The PDK used here is IHP SG13G2 with a modified .lib file: the timing, capacitance and power values were changed, while the .lef, .gds and wire RC files are unchanged. All results below are for the modified .lib, and differ from what the original PDK gives.

$ cat src/rtl/jtag_dr_tx_pkg.sv
// Shared types and constants for the JTAG debug-register transmit path.
package jtag_dr_tx_pkg;

    typedef enum logic {
        ST_IDLE  = 1'b0,
        ST_SHIFT = 1'b1
    } state_t;

    localparam logic CH_ER1 = 1'b0;
    localparam logic CH_ER2 = 1'b1;

    // One valid-flag bit in front of the data word.
    function automatic int frame_bits(input int width);
        return width + 1;
    endfunction

endpackage

$ cat src/rtl/jtag_sync_edge.sv
// SYNC-deep synchroniser bank for JTAGG strobes plus a TCK rising-edge pulse in the clk domain.
module jtag_sync_edge #(
    parameter int N    = 5,
    parameter int SYNC = 3
) (
    input  logic         clk,
    input  logic         rstn,
    input  logic         tck_async,
    input  logic [N-1:0] strb_async,
    output logic [N-1:0] strb,
    output logic         tck_rise
);

    logic [N:0] pipe [SYNC];
    logic       tck_q;

    always_ff @(posedge clk or negedge rstn) begin
        if (!rstn) begin
            for (int i = 0; i < SYNC; i++) pipe[i] <= '0;
            tck_q <= 1'b0;
        end else begin
            pipe[0] <= {strb_async, tck_async};
            for (int i = 1; i < SYNC; i++) pipe[i] <= pipe[i-1];
            tck_q <= pipe[SYNC-1][0];
        end
    end

    assign strb     = pipe[SYNC-1][N:1];
    assign tck_rise = pipe[SYNC-1][0] & ~tck_q;

endmodule

$ cat src/rtl/jtag_dr_tx.sv
// SoC-to-host debug-register path: two one-deep mailboxes shifted out through JTAGG ER1/ER2.
//
// state  | meaning
// IDLE   | waiting for Capture-DR on ER1 or ER2
// SHIFT  | frame captured, shifting out until Update-DR
module jtag_dr_tx
    import jtag_dr_tx_pkg::*;
#(
    parameter int WIDTH = 32,
    parameter int SYNC  = 3
) (
    input  logic             clk,
    input  logic             rstn,
    input  logic [WIDTH-1:0] tx_data,
    input  logic             tx_sel,
    input  logic             tx_valid,
    output logic             tx_ready,
    output logic [1:0]       tx_done,
    input  logic             jtck,
    input  logic             jshift,
    input  logic             jupdate,
    input  logic             jce1,
    input  logic             jce2,
    input  logic             jrstn,
    output logic             jtdo1,
    output logic             jtdo2
);

    localparam int FRAME_BITS = frame_bits(WIDTH);
    localparam int CW         = $clog2(FRAME_BITS + 1);
    localparam logic [CW-1:0] CNT_FULL = CW'(FRAME_BITS);

    logic                  jshift_s, jupdate_s, jce1_s, jce2_s, jrstn_s, tck_rise;
    logic [WIDTH-1:0]      mbox [2];
    logic [1:0]            full;
    state_t                state, state_nxt;
    logic                  chan, chan_nxt;
    logic [FRAME_BITS-1:0] sr, sr_nxt;
    logic [CW-1:0]         bitcnt, bitcnt_nxt;
    logic                  capv, capv_nxt;
    logic [1:0]            done_nxt;
    logic                  consume;
    logic                  jtdo1_nxt, jtdo2_nxt;
    logic                  jce_any;

    jtag_sync_edge #(.N(5), .SYNC(SYNC)) u_sync (
        .clk        (clk),
        .rstn       (rstn),
        .tck_async  (jtck),
        .strb_async ({jrstn, jce2, jce1, jupdate, jshift}),
        .strb       ({jrstn_s, jce2_s, jce1_s, jupdate_s, jshift_s}),
        .tck_rise   (tck_rise)
    );

    assign jce_any  = jce1_s | jce2_s;
    assign tx_ready = ~full[tx_sel];

    // A full mailbox refuses loads, so a consume never races a load on the same channel.
    always_ff @(posedge clk or negedge rstn) begin
        if (!rstn) begin
            full <= '0;
            for (int i = 0; i < 2; i++) mbox[i] <= '0;
        end else begin
            if (tx_valid && tx_ready) begin
                mbox[tx_sel] <= tx_data;
                full[tx_sel] <= 1'b1;
            end
            if (consume) full[chan] <= 1'b0;
        end
    end

    always_comb begin
        state_nxt  = state;
        chan_nxt   = chan;
        sr_nxt     = sr;
        bitcnt_nxt = bitcnt;
        capv_nxt   = capv;
        done_nxt   = '0;
        consume    = 1'b0;
        if (!jrstn_s) begin
            state_nxt  = ST_IDLE;
            bitcnt_nxt = '0;
        end else if (tck_rise) begin
            if (state == ST_SHIFT && jupdate_s) begin
                if (bitcnt == CNT_FULL && capv) begin
                    consume        = 1'b1;
                    done_nxt[chan] = 1'b1;
                end
                state_nxt = ST_IDLE;
            end else if (jce_any && !jshift_s) begin
                chan_nxt   = jce2_s;
                sr_nxt     = {mbox[jce2_s], full[jce2_s]};
                capv_nxt   = full[jce2_s];
                bitcnt_nxt = '0;
                state_nxt  = ST_SHIFT;
            end else if (state == ST_SHIFT && jshift_s && jce_any) begin
                sr_nxt = {1'b0, sr[FRAME_BITS-1:1]};
                if (bitcnt != CNT_FULL) bitcnt_nxt = bitcnt + CW'(1);
            end
        end
        jtdo1_nxt = sr_nxt[0] & (chan_nxt == CH_ER1) & (state_nxt == ST_SHIFT);
        jtdo2_nxt = sr_nxt[0] & (chan_nxt == CH_ER2) & (state_nxt == ST_SHIFT);
    end

    // TDO is registered from next-state values so it settles on the same clk as sr.
    always_ff @(posedge clk or negedge rstn) begin
        if (!rstn) begin
            state   <= ST_IDLE;
            chan    <= CH_ER1;
            sr      <= '0;
            bitcnt  <= '0;
            capv    <= 1'b0;
            tx_done <= '0;
            jtdo1   <= 1'b0;
            jtdo2   <= 1'b0;
        end else begin
            state   <= state_nxt;
            chan    <= chan_nxt;
            sr      <= sr_nxt;
            bitcnt  <= bitcnt_nxt;
            capv    <= capv_nxt;
            tx_done <= done_nxt;
            jtdo1   <= jtdo1_nxt;
            jtdo2   <= jtdo2_nxt;
        end
    end

endmodule
$ cat config.mk
export PLATFORM = ihp-sg13g2
export DESIGN_NAME = jtag_dr_tx
export DESIGN_NICKNAME = d
export VERILOG_FILES = /design/src/rtl/jtag_dr_tx_pkg.sv /design/src/rtl/jtag_sync_edge.sv /design/src/rtl/jtag_dr_tx.sv
export SDC_FILE = /design/constraint.sdc
export NUM_CORES = 1
export LEC_CHECK = 0
export BUFFER_PORTS_ARGS = -buffer_cell sg13g2_buf_4
export CAP_MARGIN = 20
export CORE_ASPECT_RATIO = 1.5
export CORE_UTILIZATION = 53
export CTS_CLUSTER_DIAMETER = 60
export DETAILED_ROUTE_END_ITERATION = 6
export LIB_FILES = /design/modified/sg13g2_stdcell_typ_1p20V_25C.lib
export PLACE_DENSITY = 0.77
export SETUP_SLACK_MARGIN = 0.4
export SLEW_MARGIN = 40
export SYNTH_ARGS = -nofsm -noshare
export SYNTH_HDL_FRONTEND = slang
export SYNTH_SLANG_ARGS = --single-unit
$ cat constraint.sdc
create_clock -name clk -period 1.4 [get_ports clk]
set_clock_uncertainty 0.15 [all_clocks]
set_input_delay 0.14 -clock clk [delete_from_list [all_inputs] [get_ports clk]]
set_output_delay 0.14 -clock clk [all_outputs]
set_load 0.005 [all_outputs]
$ cat ihp-sg13g2_excerpts/config.mk
# Excerpt of ihp-sg13g2/config.mk
# A value set with ?= is a default, which the design's own settings replace.
export DONT_USE_CELLS += \
sg13g2_lgcp_1 \
sg13g2_sighold \
sg13g2_slgcp_1 \
sg13g2_dfrbp_2
export IO_PLACER_V ?= Metal2
export IO_PLACER_H ?= Metal3
export CORE_MARGIN ?= 17.5
export PLACE_DENSITY ?= 0.65
export MIN_ROUTING_LAYER    ?= Metal2
export MAX_ROUTING_LAYER    ?= Metal5
$ cat ihp-sg13g2_excerpts/tech.lef
# Excerpt of ihp-sg13g2/lef/sg13g2_tech.lef
LAYER Metal2
  TYPE ROUTING ;
  DIRECTION VERTICAL ;
  PITCH 0.48 ;
  WIDTH 0.20 ;
END Metal2
LAYER Metal3
  TYPE ROUTING ;
  DIRECTION HORIZONTAL ;
  PITCH 0.42 ;
  WIDTH 0.20 ;
END Metal3
LAYER Metal4
  TYPE ROUTING ;
  DIRECTION VERTICAL ;
  PITCH 0.48 ;
  WIDTH 0.20 ;
END Metal4
LAYER Metal5
  TYPE ROUTING ;
  DIRECTION HORIZONTAL ;
  PITCH 0.42 ;
  WIDTH 0.20 ;
END Metal5
# Excerpt of ihp-sg13g2/lef/sg13g2_stdcell.lef
SITE CoreSite
  CLASS CORE ;
  SIZE 0.48 BY 3.78 ;
END CoreSite
$ cat ihp-sg13g2_excerpts/setRC.tcl
# Excerpt of ihp-sg13g2/setRC.tcl
# kohm/um and pF/um, for estimates until the routed wires are extracted.
set_layer_rc -layer Metal2 -resistance 2.53519E-03 -capacitance 1.69121E-04
set_layer_rc -layer Metal3 -resistance 1.54329E-03 -capacitance 1.82832E-04
set_layer_rc -layer Metal4 -resistance 6.31424E-04 -capacitance 1.66454E-04
set_layer_rc -layer Metal5 -resistance 6.84051E-04 -capacitance 8.57431E-05
set_wire_rc -signal -resistance 2.07259E-03 -capacitance 1.73072E-04
set_wire_rc -clock -resistance 2.48603E-03 -capacitance 1.44812E-04
$ cat ihp-sg13g2_excerpts/modified/cells.lib
/* modified .lib (not the original values) */
/* Excerpt of the modified library that the flow read. It holds, for a selection of cell families,
   the type with the most instances after synthesis. Some cells of the worst setup path after layout
   are included. Some of that path's arcs have their delay table, with only the index points near
   the path's slews and loads. Of an arc's conditions, only those that set its delay on the path are
   kept. The other tables are samples, cut to their first index points. Other cells, attributes and
   tables are omitted. */
/* /design/modified/sg13g2_stdcell_typ_1p20V_25C.lib (modified) */
library (sg13g2_stdcell_typ_1p20V_25C) {
  delay_model : table_lookup;
  capacitive_load_unit (1,pf);
  leakage_power_unit : "1pW";
  time_unit : "1ns";
  voltage_unit : "1V";
  nom_voltage : 1.2;
  power_lut_template (POWER_7x7ds1) {
    variable_1 : input_transition_time;
    variable_2 : total_output_net_capacitance;
  }
  lu_table_template (TIMING_DELAY_7x7ds1) {
    variable_1 : input_net_transition;
    variable_2 : total_output_net_capacitance;
  }
  power_lut_template (passive_POWER_7x1ds1) {
    variable_1 : input_transition_time;
  }
  cell (sg13g2_a22oi_1) {
    area : 10.8486;
    cell_leakage_power : 111.092;
    pin (Y) {
      direction : "output";
      function : "!((A1*A2)+(B1*B2))";
      timing () {
        related_pin : "A1";
        timing_sense : negative_unate;
        timing_type : combinational;
        when : "(A2 * B1)";
        cell_fall (TIMING_DELAY_7x7ds1) {
          index_1 ("0.0186, 0.0966, 0.174");
          index_2 ("0.001, 0.0234");
          values ( \
            "0.059615, 0.187158", \
            "0.101956, 0.24349", \
            "0.129265, 0.293619" \
          );
        }
      }
    }
    pin (A1) {
      direction : "input";
      capacitance : 0.00288636;
      rise_capacitance : 0.00286493;
      fall_capacitance : 0.00290778;
    }
    pin (A2) {
      direction : "input";
      capacitance : 0.00287899;
      rise_capacitance : 0.00292677;
      fall_capacitance : 0.00283123;
    }
    pin (B1) {
      direction : "input";
      capacitance : 0.00282522;
      rise_capacitance : 0.0029528;
      fall_capacitance : 0.00269765;
    }
    pin (B2) {
      direction : "input";
      capacitance : 0.00280431;
      rise_capacitance : 0.00286327;
      fall_capacitance : 0.00274536;
    }
  }
  cell (sg13g2_and2_1) {
    area : 9.072;
    cell_leakage_power : 92.1987;
    pin (X) {
      direction : "output";
      function : "(A*B)";
      timing () {
        related_pin : "A";
        timing_sense : positive_unate;
        timing_type : combinational;
        cell_rise (TIMING_DELAY_7x7ds1) {
          index_1 ("0.0186, 0.0966, 0.174");
          index_2 ("0.001, 0.0234");
          values ( \
            "0.102761, 0.209377", \
            "0.152655, 0.26078", \
            "0.185397, 0.294802" \
          );
        }
      }
    }
    pin (A) {
      direction : "input";
      capacitance : 0.0029748;
      rise_capacitance : 0.00297691;
      fall_capacitance : 0.00297267;
    }
    pin (B) {
      direction : "input";
      capacitance : 0.00296726;
      rise_capacitance : 0.00302971;
      fall_capacitance : 0.00290481;
    }
  }
  cell (sg13g2_buf_1) {
    area : 7.2576;
    cell_leakage_power : 94.8726;
    pin (X) {
      direction : "output";
      function : "A";
    }
    pin (A) {
      direction : "input";
      capacitance : 0.00192388;
      rise_capacitance : 0.00194882;
      fall_capacitance : 0.00189894;
    }
  }
  cell (sg13g2_buf_4) {
    area : 14.5152;
    pin (X) {
      direction : "output";
      function : "A";
      timing () {
        related_pin : "A";
        timing_sense : positive_unate;
        timing_type : combinational;
        cell_rise (TIMING_DELAY_7x7ds1) {
          index_1 ("0.0186, 0.0966");
          index_2 ("0.001, 0.0936");
          values ( \
            "0.0864525, 0.178696", \
            "0.137326, 0.231012" \
          );
        }
      }
    }
    pin (A) {
      direction : "input";
      capacitance : 0.00314683;
      rise_capacitance : 0.00328032;
      fall_capacitance : 0.00301334;
    }
  }
  cell (sg13g2_dfrbpq_1) {
    area : 48.9888;
    cell_leakage_power : 367.572;
    pin (Q) {
      direction : "output";
      function : "IQ";
    }
    pin (CLK) {
      direction : "input";
      capacitance : 0.00227114;
      rise_capacitance : 0.00243487;
      fall_capacitance : 0.00208012;
      internal_power () {
        rise_power (passive_POWER_7x1ds1) {
          index_1 ("0.0186, 0.0966");
          values ( \
            "0.0201052, 0.0194021" \
          );
        }
      }
    }
    pin (D) {
      direction : "input";
      capacitance : 0.00116409;
      rise_capacitance : 0.00115581;
      fall_capacitance : 0.00117237;
    }
    pin (RESET_B) {
      direction : "input";
      capacitance : 0.00417106;
      rise_capacitance : 0.0041792;
      fall_capacitance : 0.00416427;
    }
    ff (IQ,IQN) {
      clear : "RESET_B'";
      clocked_on : "CLK";
      next_state : "D";
    }
  }
  cell (sg13g2_dfrbpq_2) {
    area : 50.8032;
    pin (Q) {
      direction : "output";
      function : "IQ";
      timing () {
        related_pin : "CLK";
        timing_sense : non_unate;
        timing_type : rising_edge;
        cell_rise (TIMING_DELAY_7x7ds1) {
          index_1 ("0.0186, 0.0966, 0.174");
          index_2 ("0.001, 0.0468");
          values ( \
            "0.167479, 0.239245", \
            "0.205028, 0.276785", \
            "0.230715, 0.302456" \
          );
        }
      }
    }
    pin (CLK) {
      direction : "input";
      capacitance : 0.00227883;
      rise_capacitance : 0.00244284;
      fall_capacitance : 0.00208748;
    }
    pin (D) {
      direction : "input";
      capacitance : 0.00116709;
      rise_capacitance : 0.00115893;
      fall_capacitance : 0.00117526;
    }
    pin (RESET_B) {
      direction : "input";
      capacitance : 0.00420719;
      rise_capacitance : 0.00421569;
      fall_capacitance : 0.00420011;
    }
    ff (IQ,IQN) {
      clear : "RESET_B'";
      clocked_on : "CLK";
      next_state : "D";
    }
  }
  cell (sg13g2_inv_1) {
    area : 5.4432;
    cell_leakage_power : 61.1131;
    pin (Y) {
      direction : "output";
      function : "!(A)";
      timing () {
        related_pin : "A";
        timing_sense : negative_unate;
        timing_type : combinational;
        cell_rise (TIMING_DELAY_7x7ds1) {
          index_1 ("0.0186, 0.0966");
          index_2 ("0.001, 0.0234, 0.039");
          values ( \
            "0.0183026, 0.0755582, 0.114042", \
            "0.0354517, 0.113367, 0.153384" \
          );
        }
      }
    }
    pin (A) {
      direction : "input";
      capacitance : 0.00332624;
      rise_capacitance : 0.00338627;
      fall_capacitance : 0.00326622;
    }
  }
  cell (sg13g2_mux2_1) {
    area : 18.144;
    cell_leakage_power : 293.143;
    pin (X) {
      direction : "output";
      function : "(!S*A0)+(S*A1)";
      timing () {
        related_pin : "A0";
        timing_sense : positive_unate;
        timing_type : combinational;
        cell_rise (TIMING_DELAY_7x7ds1) {
          index_1 ("0.0186, 0.0966");
          index_2 ("0.001, 0.0234, 0.039");
          values ( \
            "0.0707639, 0.134018, 0.173778", \
            "0.102573, 0.166126, 0.205972" \
          );
        }
      }
      internal_power () {
        related_pin : "S";
        rise_power (POWER_7x7ds1) {
          index_1 ("0.0186, 0.0966, 0.174");
          index_2 ("0.001, 0.0234, 0.039");
          values ( \
            "0.0144321, 0.0150372, 0.0150809", \
            "0.0142868, 0.0148613, 0.0149542", \
            "0.0142372, 0.0146991, 0.0147971" \
          );
        }
      }
    }
    pin (A0) {
      direction : "input";
      capacitance : 0.00244688;
      rise_capacitance : 0.00248425;
      fall_capacitance : 0.00240951;
    }
    pin (A1) {
      direction : "input";
      capacitance : 0.00253846;
      rise_capacitance : 0.00257567;
      fall_capacitance : 0.00250124;
    }
    pin (S) {
      direction : "input";
      capacitance : 0.00444427;
      rise_capacitance : 0.004485;
      fall_capacitance : 0.00440355;
    }
  }
  cell (sg13g2_nand2_1) {
    area : 7.2576;
    cell_leakage_power : 97.4947;
    pin (Y) {
      direction : "output";
      function : "!(A*B)";
      timing () {
        related_pin : "A";
        timing_sense : negative_unate;
        timing_type : combinational;
        cell_rise (TIMING_DELAY_7x7ds1) {
          index_1 ("0.0186, 0.0966, 0.174");
          index_2 ("0.001, 0.0234, 0.039");
          values ( \
            "0.0374847, 0.143319, 0.214658", \
            "0.0721142, 0.213696, 0.28758", \
            "0.0893958, 0.269458, 0.352166" \
          );
        }
      }
    }
    pin (A) {
      direction : "input";
      capacitance : 0.00352083;
      rise_capacitance : 0.00357172;
      fall_capacitance : 0.00346995;
    }
    pin (B) {
      direction : "input";
      capacitance : 0.00363331;
      rise_capacitance : 0.00377716;
      fall_capacitance : 0.00348944;
    }
  }
  cell (sg13g2_nor2_1) {
    area : 7.2576;
    cell_leakage_power : 96.1913;
    pin (Y) {
      direction : "output";
      function : "!(A+B)";
    }
    pin (A) {
      direction : "input";
      capacitance : 0.00377044;
      rise_capacitance : 0.0037351;
      fall_capacitance : 0.00380578;
    }
    pin (B) {
      direction : "input";
      capacitance : 0.00361963;
      rise_capacitance : 0.00371103;
      fall_capacitance : 0.00352822;
    }
  }
  cell (sg13g2_nor2_2) {
    area : 10.8864;
    pin (Y) {
      direction : "output";
      function : "!(A+B)";
      timing () {
        related_pin : "B";
        timing_sense : negative_unate;
        timing_type : combinational;
        cell_rise (TIMING_DELAY_7x7ds1) {
          index_1 ("0.0186, 0.0966, 0.174");
          index_2 ("0.001, 0.0234");
          values ( \
            "0.0282654, 0.0903787", \
            "0.0469423, 0.12125", \
            "0.0565529, 0.147068" \
          );
        }
      }
    }
    pin (A) {
      direction : "input";
      capacitance : 0.00719612;
      rise_capacitance : 0.00713942;
      fall_capacitance : 0.00725281;
    }
    pin (B) {
      direction : "input";
      capacitance : 0.00694936;
      rise_capacitance : 0.00713139;
      fall_capacitance : 0.00676731;
    }
  }
  cell (sg13g2_o21ai_1) {
    area : 9.072;
    cell_leakage_power : 88.648;
    pin (Y) {
      direction : "output";
      function : "!((A1+A2)*B1)";
      timing () {
        related_pin : "A2";
        timing_sense : negative_unate;
        timing_type : combinational;
        cell_rise (TIMING_DELAY_7x7ds1) {
          index_1 ("0.0186, 0.0966, 0.174, 0.3294");
          index_2 ("0.001, 0.0234, 0.039");
          values ( \
            "0.0666715, 0.246655, 0.369059", \
            "0.100203, 0.287271, 0.410076", \
            "0.123738, 0.326946, 0.450251", \
            "0.157692, 0.400701, 0.531272" \
          );
        }
        cell_fall (TIMING_DELAY_7x7ds1) {
          index_1 ("0.0186, 0.0966, 0.174");
          index_2 ("0.001, 0.0234");
          values ( \
            "0.0448275, 0.152387", \
            "0.0713248, 0.192365", \
            "0.0858093, 0.225323" \
          );
        }
      }
      internal_power () {
        related_pin : "B1";
        rise_power (POWER_7x7ds1) {
          index_1 ("0.0186, 0.0966");
          index_2 ("0.001, 0.0234");
          values ( \
            "0.00274456, 0.00357685", \
            "0.00249601, 0.00319434" \
          );
        }
      }
    }
    pin (A1) {
      direction : "input";
      capacitance : 0.00354013;
      rise_capacitance : 0.00363739;
      fall_capacitance : 0.00344287;
    }
    pin (A2) {
      direction : "input";
      capacitance : 0.00350763;
      rise_capacitance : 0.00370392;
      fall_capacitance : 0.00331134;
    }
    pin (B1) {
      direction : "input";
      capacitance : 0.00337011;
      rise_capacitance : 0.0034646;
      fall_capacitance : 0.00327562;
    }
  }
  cell (sg13g2_or3_1) {
    area : 12.7008;
    cell_leakage_power : 126.8;
    pin (X) {
      direction : "output";
      function : "(A+B+C)";
      timing () {
        related_pin : "A";
        timing_sense : positive_unate;
        timing_type : combinational;
        cell_rise (TIMING_DELAY_7x7ds1) {
          index_1 ("0.0186, 0.0966");
          index_2 ("0.001, 0.0234");
          values ( \
            "0.0716576, 0.146739", \
            "0.117041, 0.192559" \
          );
        }
      }
    }
    pin (A) {
      direction : "input";
      capacitance : 0.00210133;
      rise_capacitance : 0.0021099;
      fall_capacitance : 0.00209276;
    }
    pin (B) {
      direction : "input";
      capacitance : 0.00204738;
      rise_capacitance : 0.00207715;
      fall_capacitance : 0.00201761;
    }
    pin (C) {
      direction : "input";
      capacitance : 0.00194649;
      rise_capacitance : 0.00202451;
      fall_capacitance : 0.00186849;
    }
  }
}
Results with the modified .lib:
After elaboration in Yosys (flattened, before gate mapping)
Index checks and enable logic that the tools add are counted.
{"block": "totals", "reg_bits": 131, "inputBits": 42, "out_inout_bits": 5, "elab_cells": 103}
{"block": "op_classes", "add_sub_neg": 1, "order_cmp": 8, "n_eq_ne": 6, "n_mux": 43, "bitwise": 15, "reduce_logical": 14}
{"cell": "two-way mux 32 bit", "count": 4}
{"cell": "two-way mux 33 bit", "count": 2}
{"cell": "bitwise mux 64 bit", "count": 1}
{"cell": "two-way mux 6 bit", "count": 6}
{"cell": "demux 32 bit (select 1 bit)", "count": 1}
{"cell": "two-way mux 1 bit", "count": 21}
{"cell": "two-way mux 2 bit", "count": 6}
{"cell": "AND reduction 4 bit", "count": 3}
{"cell": "logical AND 1 bit", "count": 9}
{"cell": "adder 6 x 1 -> 6 bit (second input constant)", "count": 1}
{"cell": "== test 6 bit (second input constant)", "count": 1}
{"cell": "less-than comparator 1 x 2 -> 1 bit (second input constant)", "count": 3}
{"cell": "!= test 3 bit (second input constant)", "count": 2}
{"cell": "!= test 6 bit (second input constant)", "count": 1}
{"cell": "bitwise AND 1 bit", "count": 5}
{"cell": "greater-or-equal comparator 2 bit (second input constant)", "count": 2}
{"cell": "!= test 2 bit (second input constant)", "count": 2}
{"cell": "NOT 1 bit", "count": 4}
{"cell": "NOT 1 -> 2 bit", "count": 2}
{"cell": "bitwise AND 2 bit", "count": 1}
{"cell": "demux 1 bit (select 1 bit)", "count": 2}
{"cell": "greater-or-equal comparator 1 bit (second input constant)", "count": 2}
{"cell": "less-than comparator 2 x 1 -> 1 bit (second input constant)", "count": 1}
{"cell": "NOT 2 bit", "count": 1}
{"cell": "other kinds (4)", "count": 4}

Depth between registers and ports, before layout
{"block": "logic_depth", "depth_word": 10, "depth_mapped": 8, "depth_no_buf": 5}

Modules after synthesis
From an unflattened synthesis, not the netlist that was laid out.
{"block": "unflattened", "cells_unflattened": 448, "hier_area_um2": 10161.2}
{"mod": "jtag_dr_tx", "instances": 1, "cells_each": 423, "area_per_inst_um2": 9181.5, "seq_area_each_um2": 5486.7}
{"mod": "jtag_sync_edge", "instances": 1, "cells_each": 25, "area_per_inst_um2": 979.8, "seq_area_each_um2": 930.8}

Worst setup path after synthesis
OpenSTA, ideal clock, no wires.
{"block": "synth_path", "path_type": "flip-flop to flip-flop", "start": "reg bitcnt[0]", "end": "reg bitcnt[3]", "setup_time_ns": 0.117, "t_arrival_ns": 1.114, "required_ns": 1.133, "slack_ns": 0.019, "path_stages_with_launch": 6, "path_buffers": 1, "synth_period_minus_slack_ns": 1.381, "cell_sequence": "dfrbpq_1 buf_8 nor2b_2 nand4_1 a221oi_1 or3_1"}
{"block": "synth_via", "elab_chain_cells": 7, "word_cells_on_any_way": 10, "cone_classes": "add/sub (1); eq/ne (2); mux (6); reduce/logical (1)"}
{"element": "start: declaration", "line_no": "jtag_dr_tx.sv:39", "rtl": "logic [CW-1:0] bitcnt, bitcnt_nxt;"}
{"element": "start signal: assignment", "line_no": "jtag_dr_tx.sv:120", "rtl": "bitcnt <= bitcnt_nxt;"}
{"element": "adder 6 x 1 -> 6 bit", "line_no": "jtag_dr_tx.sv:98", "rtl": "if (bitcnt != CNT_FULL) bitcnt_nxt = bitcnt + CW'(1);"}
{"element": "two-way mux 6 bit", "line_no": "jtag_dr_tx.sv:98"}
{"element": "two-way mux 6 bit", "line_no": "jtag_dr_tx.sv:96", "rtl": "end else if (state == ST_SHIFT && jshift_s && jce_any) begin"}
{"element": "two-way mux 6 bit", "line_no": "jtag_dr_tx.sv:90", "rtl": "end else if (jce_any && !jshift_s) begin"}
{"element": "two-way mux 6 bit", "line_no": "jtag_dr_tx.sv:84", "rtl": "if (state == ST_SHIFT && jupdate_s) begin"}
{"element": "two-way mux 6 bit", "line_no": "jtag_dr_tx.sv:83", "rtl": "end else if (tck_rise) begin"}
{"element": "two-way mux 6 bit", "line_no": "jtag_dr_tx.sv:80", "rtl": "if (!jrstn_s) begin"}
Several ways; a longest one is shown, not always the timed one. The select of a mux whose other input is x is not followed.
A chain may end at the register's enable or synchronous reset.

Worst setup path in the final report
{"block": "layout_path", "start": "reg u_sync.pipe (netlist bit u_sync.strb[3])", "end": "reg sr[27]"}
{"block": "layout_via", "elab_chain_cells": 5, "word_cells_on_any_way": 10, "cone_classes": "mux (4); bitwise (2); reduce/logical (4)"}
{"element": "start: declaration", "line_no": "jtag_sync_edge.sv:14", "rtl": "logic [N:0] pipe [SYNC];"}
{"element": "NOT 1 -> 2 bit (not written as such)", "line_no": "jtag_dr_tx.sv:92", "rtl": "sr_nxt = {mbox[jce2_s], full[jce2_s]};"}
{"element": "two-way mux 32 bit (not written as such) (3 in a row)", "line_no": "jtag_dr_tx.sv:92"}
{"element": "two-way mux 33 bit", "line_no": "jtag_dr_tx.sv:90"}
{"element": "end signal: assignment", "line_no": "jtag_dr_tx.sv:119", "rtl": "sr <= sr_nxt;"}
{"element": "end: declaration", "line_no": "jtag_dr_tx.sv:38", "rtl": "logic [FRAME_BITS-1:0] sr, sr_nxt;"}
Several ways; a longest one is shown, not always the timed one. The select of a mux whose other input is x is not followed.

The excerpt's cells in the synthesized netlist
{"cell": "dfrbpq_1", "count": 131, "area_um2": 6417.5}
{"cell": "mux2_1", "count": 99, "area_um2": 1796.3}
{"cell": "o21ai_1", "count": 69, "area_um2": 626.0}
{"cell": "a22oi_1", "count": 32, "area_um2": 347.2}
{"cell": "buf_1", "count": 24, "area_um2": 174.2}
{"cell": "nand2_1", "count": 10, "area_um2": 72.6}
{"cell": "nor2_1", "count": 10, "area_um2": 72.6}
{"cell": "inv_1", "count": 10, "area_um2": 54.4}
{"cell": "and2_1", "count": 5, "area_um2": 45.4}
{"cell": "or3_1", "count": 3, "area_um2": 38.1}
{"cell": "buf_4", "count": 1, "area_um2": 14.5}
{"cell": "other types (17)", "count": 60, "area_um2": 682.2}
{"cell": "all cells", "count": 454, "area_um2": 10340.9}

Cell delays on the worst setup path of the routed design
Loads are pin plus wire capacitance. Wire resistance can move a delay away from a plain table lookup.
{"block": "layout_launch", "path_type": "flip-flop to flip-flop", "launch_clock_arrival_ns": 0.4239}
{"cell": "dfrbpq_2", "pins": "CLK to Q", "edge_in_out": "rise to rise", "input_wire_delay_ns": 0.0000, "input_transition_ns": 0.0285, "load_cap_pF": 0.0376, "cell_delay_ns": 0.2295}
{"cell": "o21ai_1", "pins": "A2 to Y", "edge_in_out": "rise to fall", "input_wire_delay_ns": 0.0002, "input_transition_ns": 0.0865, "load_cap_pF": 0.0212, "cell_delay_ns": 0.1752}
{"cell": "nor2_2", "pins": "B to Y", "edge_in_out": "fall to rise", "input_wire_delay_ns": 0.0004, "input_transition_ns": 0.1589, "load_cap_pF": 0.0156, "cell_delay_ns": 0.1116}
{"cell": "buf_4", "pins": "A to X", "edge_in_out": "rise to rise", "input_wire_delay_ns": 0.0002, "input_transition_ns": 0.0927, "load_cap_pF": 0.0326, "cell_delay_ns": 0.1664}
{"cell": "buf_4", "pins": "A to X", "edge_in_out": "rise to rise", "input_wire_delay_ns": 0.0007, "input_transition_ns": 0.0606, "load_cap_pF": 0.0375, "cell_delay_ns": 0.1501}
{"cell": "a22oi_1", "pins": "A1 to Y", "edge_in_out": "rise to fall", "input_wire_delay_ns": 0.0006, "input_transition_ns": 0.0650, "load_cap_pF": 0.0072, "cell_delay_ns": 0.1226}
{"cell": "o21ai_1", "pins": "A2 to Y", "edge_in_out": "fall to rise", "input_wire_delay_ns": 0.0001, "input_transition_ns": 0.1059, "load_cap_pF": 0.0106, "cell_delay_ns": 0.1837}
{"block": "layout_path_end", "t_arrival_ns": 1.5654, "required_ns": 1.5164, "slack_ns": -0.0490}

Results with the modified .lib:
==> metrics.csv <==
stage,metric,value,unit
outcome,status,finished with violations,
outcome,violations,"fanout limit, setup timing",
place,place_congestion,0.495,
pwr,switching_share,11.2,%
synth,synth_most_common_cell,dfrbpq_1,
global_route,metal3_usage,12.0,%
floorplanning,io_pins,47,
pwr,pwr-share-comb,8.3,%
final_layout,stdcell_area,0.0151,mm2
floorplanning,rows,44,
sta,slew_viol_final,0,
floorplanning,dieArea,0.0307,mm2
global_route,busiest_layer,Metal2,
clocking,cts.reportedPaths.clkPinSlew,0.03,ns
synth,yosysSeqAreaShare,62.1,%
sta,slew_headroom,88.6,%
global_route,grt_pass1_vias,4628,
sta,period_minus_slack,1.45,ns
clocking,cts_buffers,49,
pwr,p_sw,2010,uW
synth,synth_cells,454,
final_layout,area_growth_syn_to_layout,46.5,%
synth,synthTopCellsByArea,"dfrbpq_1, mux2_1, o21ai_1",
clocking,clockBufferDepth,3,
worst_setup_path,rrSetupSlack,-0.05,ns
drt,routed-wl-metal4,1.94,mm
worst_setup_path,r2r-end,sr[27],
worst_setup_path,critPathLaunch,u_sync.strb[3],
drt,ant_nets,0,
place,pre_cts_slack,-0.00402,ns
final_layout,seq_area,0.00644,mm2
sta,tightest_slew,0.287,ns
drt,wl_metal3,7.91,mm
place,dpl_cell_area,0.0114,mm2
floorplanning,core,0.0189,mm2
clocking,cts-root-buf,buf_8,
drt,route.detailed.drc,0,
drt,routed_wl,23.1,mm
clocking,cts.sinks,131,
sta,clock.fmax,0.690,GHz
pwr,power.leakage,0.377,uW
sta,fin_ws,-0.0490,ns
final_layout,fillers,538,
pwr,powerDensity,1190,mW/mm2
drt,vias_per_cell,6.98,
synth,synth_common_cells,"dfrbpq_1, mux2_1, o21ai_1",
pwr,clkPwrFrac,28.4,%
place,port_buffers,46,
synth,synth.distinct_cells,28,
worst_setup_path,start_kind,register,
floorplanning,tapCellCount,0,
drt,wl_metal2,13.2,mm
final_layout,drive_above_1_share,30.8,%
sta,rsz0062_at_grt,yes,
synth,synth_warnings,1,
global_route,grt-ovfl-total,0,
synth,synth.avg_cell_area,22.8,um2
global_route,grt.metal2_usage,27.8,%
global_route,grt_pass1_wl,33.4,mm
hold_path,hold_path_class,register to register,
sta,finalHoldViolations,0,
worst_setup_path,r2r.worst_path.cells,6,
worst_setup_path,end_kind,register,
sta,fin_crit_sh,103,%
worst_setup_path,r2r_start,u_sync.strb[3],
drt,drt_iter0_markers,452,
place,dpl.hpwl,12.7,mm
final_layout,num_antenna_cells,0,
synth,synth_area,0.0103,mm2
sta,fin_setup_tns,-0.214,ns
drt,dr.pass1.iters,5,
synth,synth_top_area_cell,dfrbpq_1,
synth,syn_nets,496,
clocking,cts_tree,built,
pwr,ir_drop,17500,uV
worst_setup_path,worst-setup-path-type,register to register,
sta,drv_fanout,1,
global_route,grt_usage,9.65,%
synth,synth_seq_cells,131,
worst_setup_path,critPathArrivalTime,1.57,ns
floorplanning,die_h,206,um
floorplanning,die_w,149,um
final_layout,multi_input_area,0.00362,mm2
final_layout,final_nets,729,
sta,finalSetupViolCount,11,
global_route,antenna_found_initial,0,
job,cap_violations,0,
worst_setup_path,worstPathRequired,1.52,ns
synth,yosysTopAreaCellShare,62.1,%
drt,vias,4799,
pwr,pwr-share-seq,63.3,%
floorplanning,start_util,54.7,%
global_route,use_metal4,0.632,%
drt,wl_per_cell,33.6,um
global_route,grt_max_degree,17,
clocking,clock_latency,0.43,ns
worst_setup_path,cp_max_fo,7,
worst_setup_path,crit_end,sr[27],
synth,ys.flop_type,dfrbpq_1,
clocking,htree_levels,5,
pwr,internal_power,16000,uW
==> power by group through the flow <==
stage                     registers (uW)  logic [uW]  clock network [uW]
after detailed placement           11400        1140                   0
final                              11400        1500                5110
after floorplan                    11300         919                   0
after global routing               11500        1590                5330
after global placement             11400        1100                   0
after CTS                          11400        1360                5090
==> cell families (layout without fill, tap and decap cells) <==
logic type	count (synthesis)	after routing	synth area share, %
flip-flops	131	131	62.1
AO/OA/AOI/OAI	116	116	11.0
multiplexers	99	99	17.4
AND/OR/NAND/NOR	58	58	5.23
buffers and inverters	50	284	4.30
==> how the worst min path moves through the flow <==
stage,start,endpoint,slack (ns),cells past startpoint
after floorplan,jtck,u_sync.pipe[12],0.02,0
after global placement,u_sync.pipe[9],u_sync.strb[2],0.04,0
after detailed placement,u_sync.pipe[8],u_sync.strb[1],0.03,0
after CTS,rstn,mbox[34],0.01,2
after global routing,rstn,mbox[28],0.04,2
final,u_sync.pipe[7],u_sync.strb[0],0.04,0
==> repair_timing <==
item / CTS / global route
pin swaps: 47 / 16
setup buffers: 34 / 12
setup endpoints to repair: 116 / 148
hold buffers: 39 / 0
resized for setup: 127 / 50
hold endpoints to repair: 82 / 0
==> routing by layer <==
layer / part of all wire [%] / vias up
Metal1: - / 2239
Metal2: 57 / 2264
Metal3: 34 / 287
Metal4: 8.4 / 9
Metal5: 0.30 / -
==> registers in the layout (all words and copies together), names as in the netlist <==
register,cells
mbox,64
sr,33
u_sync.pipe,13
bitcnt,6
u_sync.strb,5
full,2
tx_done,2
capv,1
chan,1
jtdo1,1
jtdo2,1
state,1
u_sync.tck_q,1
==> stage by stage <==
stage | hold WS (ns) | utilization, % | total power, uW | instances
floorplan | 0.0222 | - | 12200 | 454
global placement | 0.0355 | 60.0 | 12500 | 551
detailed placement | 0.0334 | 60.0 | 12600 | 551
CTS | 0.0102 | 76.8 | 17800 | 676
global route | 0.0381 | 80.1 | 18400 | 688
finish | 0.0377 | 80.1 | 18000 | 688
==> area by class of cell <==
class                      count  area share [%]
multi-input combinational    273            23.9
sequential                   131            42.5
inverter                      10           0.395
clock buffer                  52            10.1
timing repair buffer         222            23.1
==> cells in the final DEF (no fill, tap or decap), types with 2 or more instances in the layout <==
cell type,instances
dfrbpq_1,117
mux2_1,98
o21ai_1,69
buf_1,65
buf_8,61
buf_4,47
dlygate4sd3_1,38
buf_16,34
a22oi_1,32
buf_2,28
dfrbpq_2,14
nand2_1,8
inv_1,7
nor2_2,5
nor4_2,5
nor2_1,5
a21oi_1,5
nor3_2,4
and2_1,4
a221oi_1,4
nor2b_2,3
inv_2,3
or3_1,3
nand3_1,3
a21oi_2,3
nor3_1,3
a21o_1,3
nand4_1,2
nand2_2,2
and4_1,2
nor4_1,2
==> worst max-delay path: stages (launching register included) <==
cell,delay (ns)
dfrbpq_2,0.23
o21ai_1,0.18
nor2_2,0.11
buf_4,0.17
buf_4,0.15
a22oi_1,0.12
o21ai_1,0.18
No activity file was read; power rests on OpenSTA's default activity.
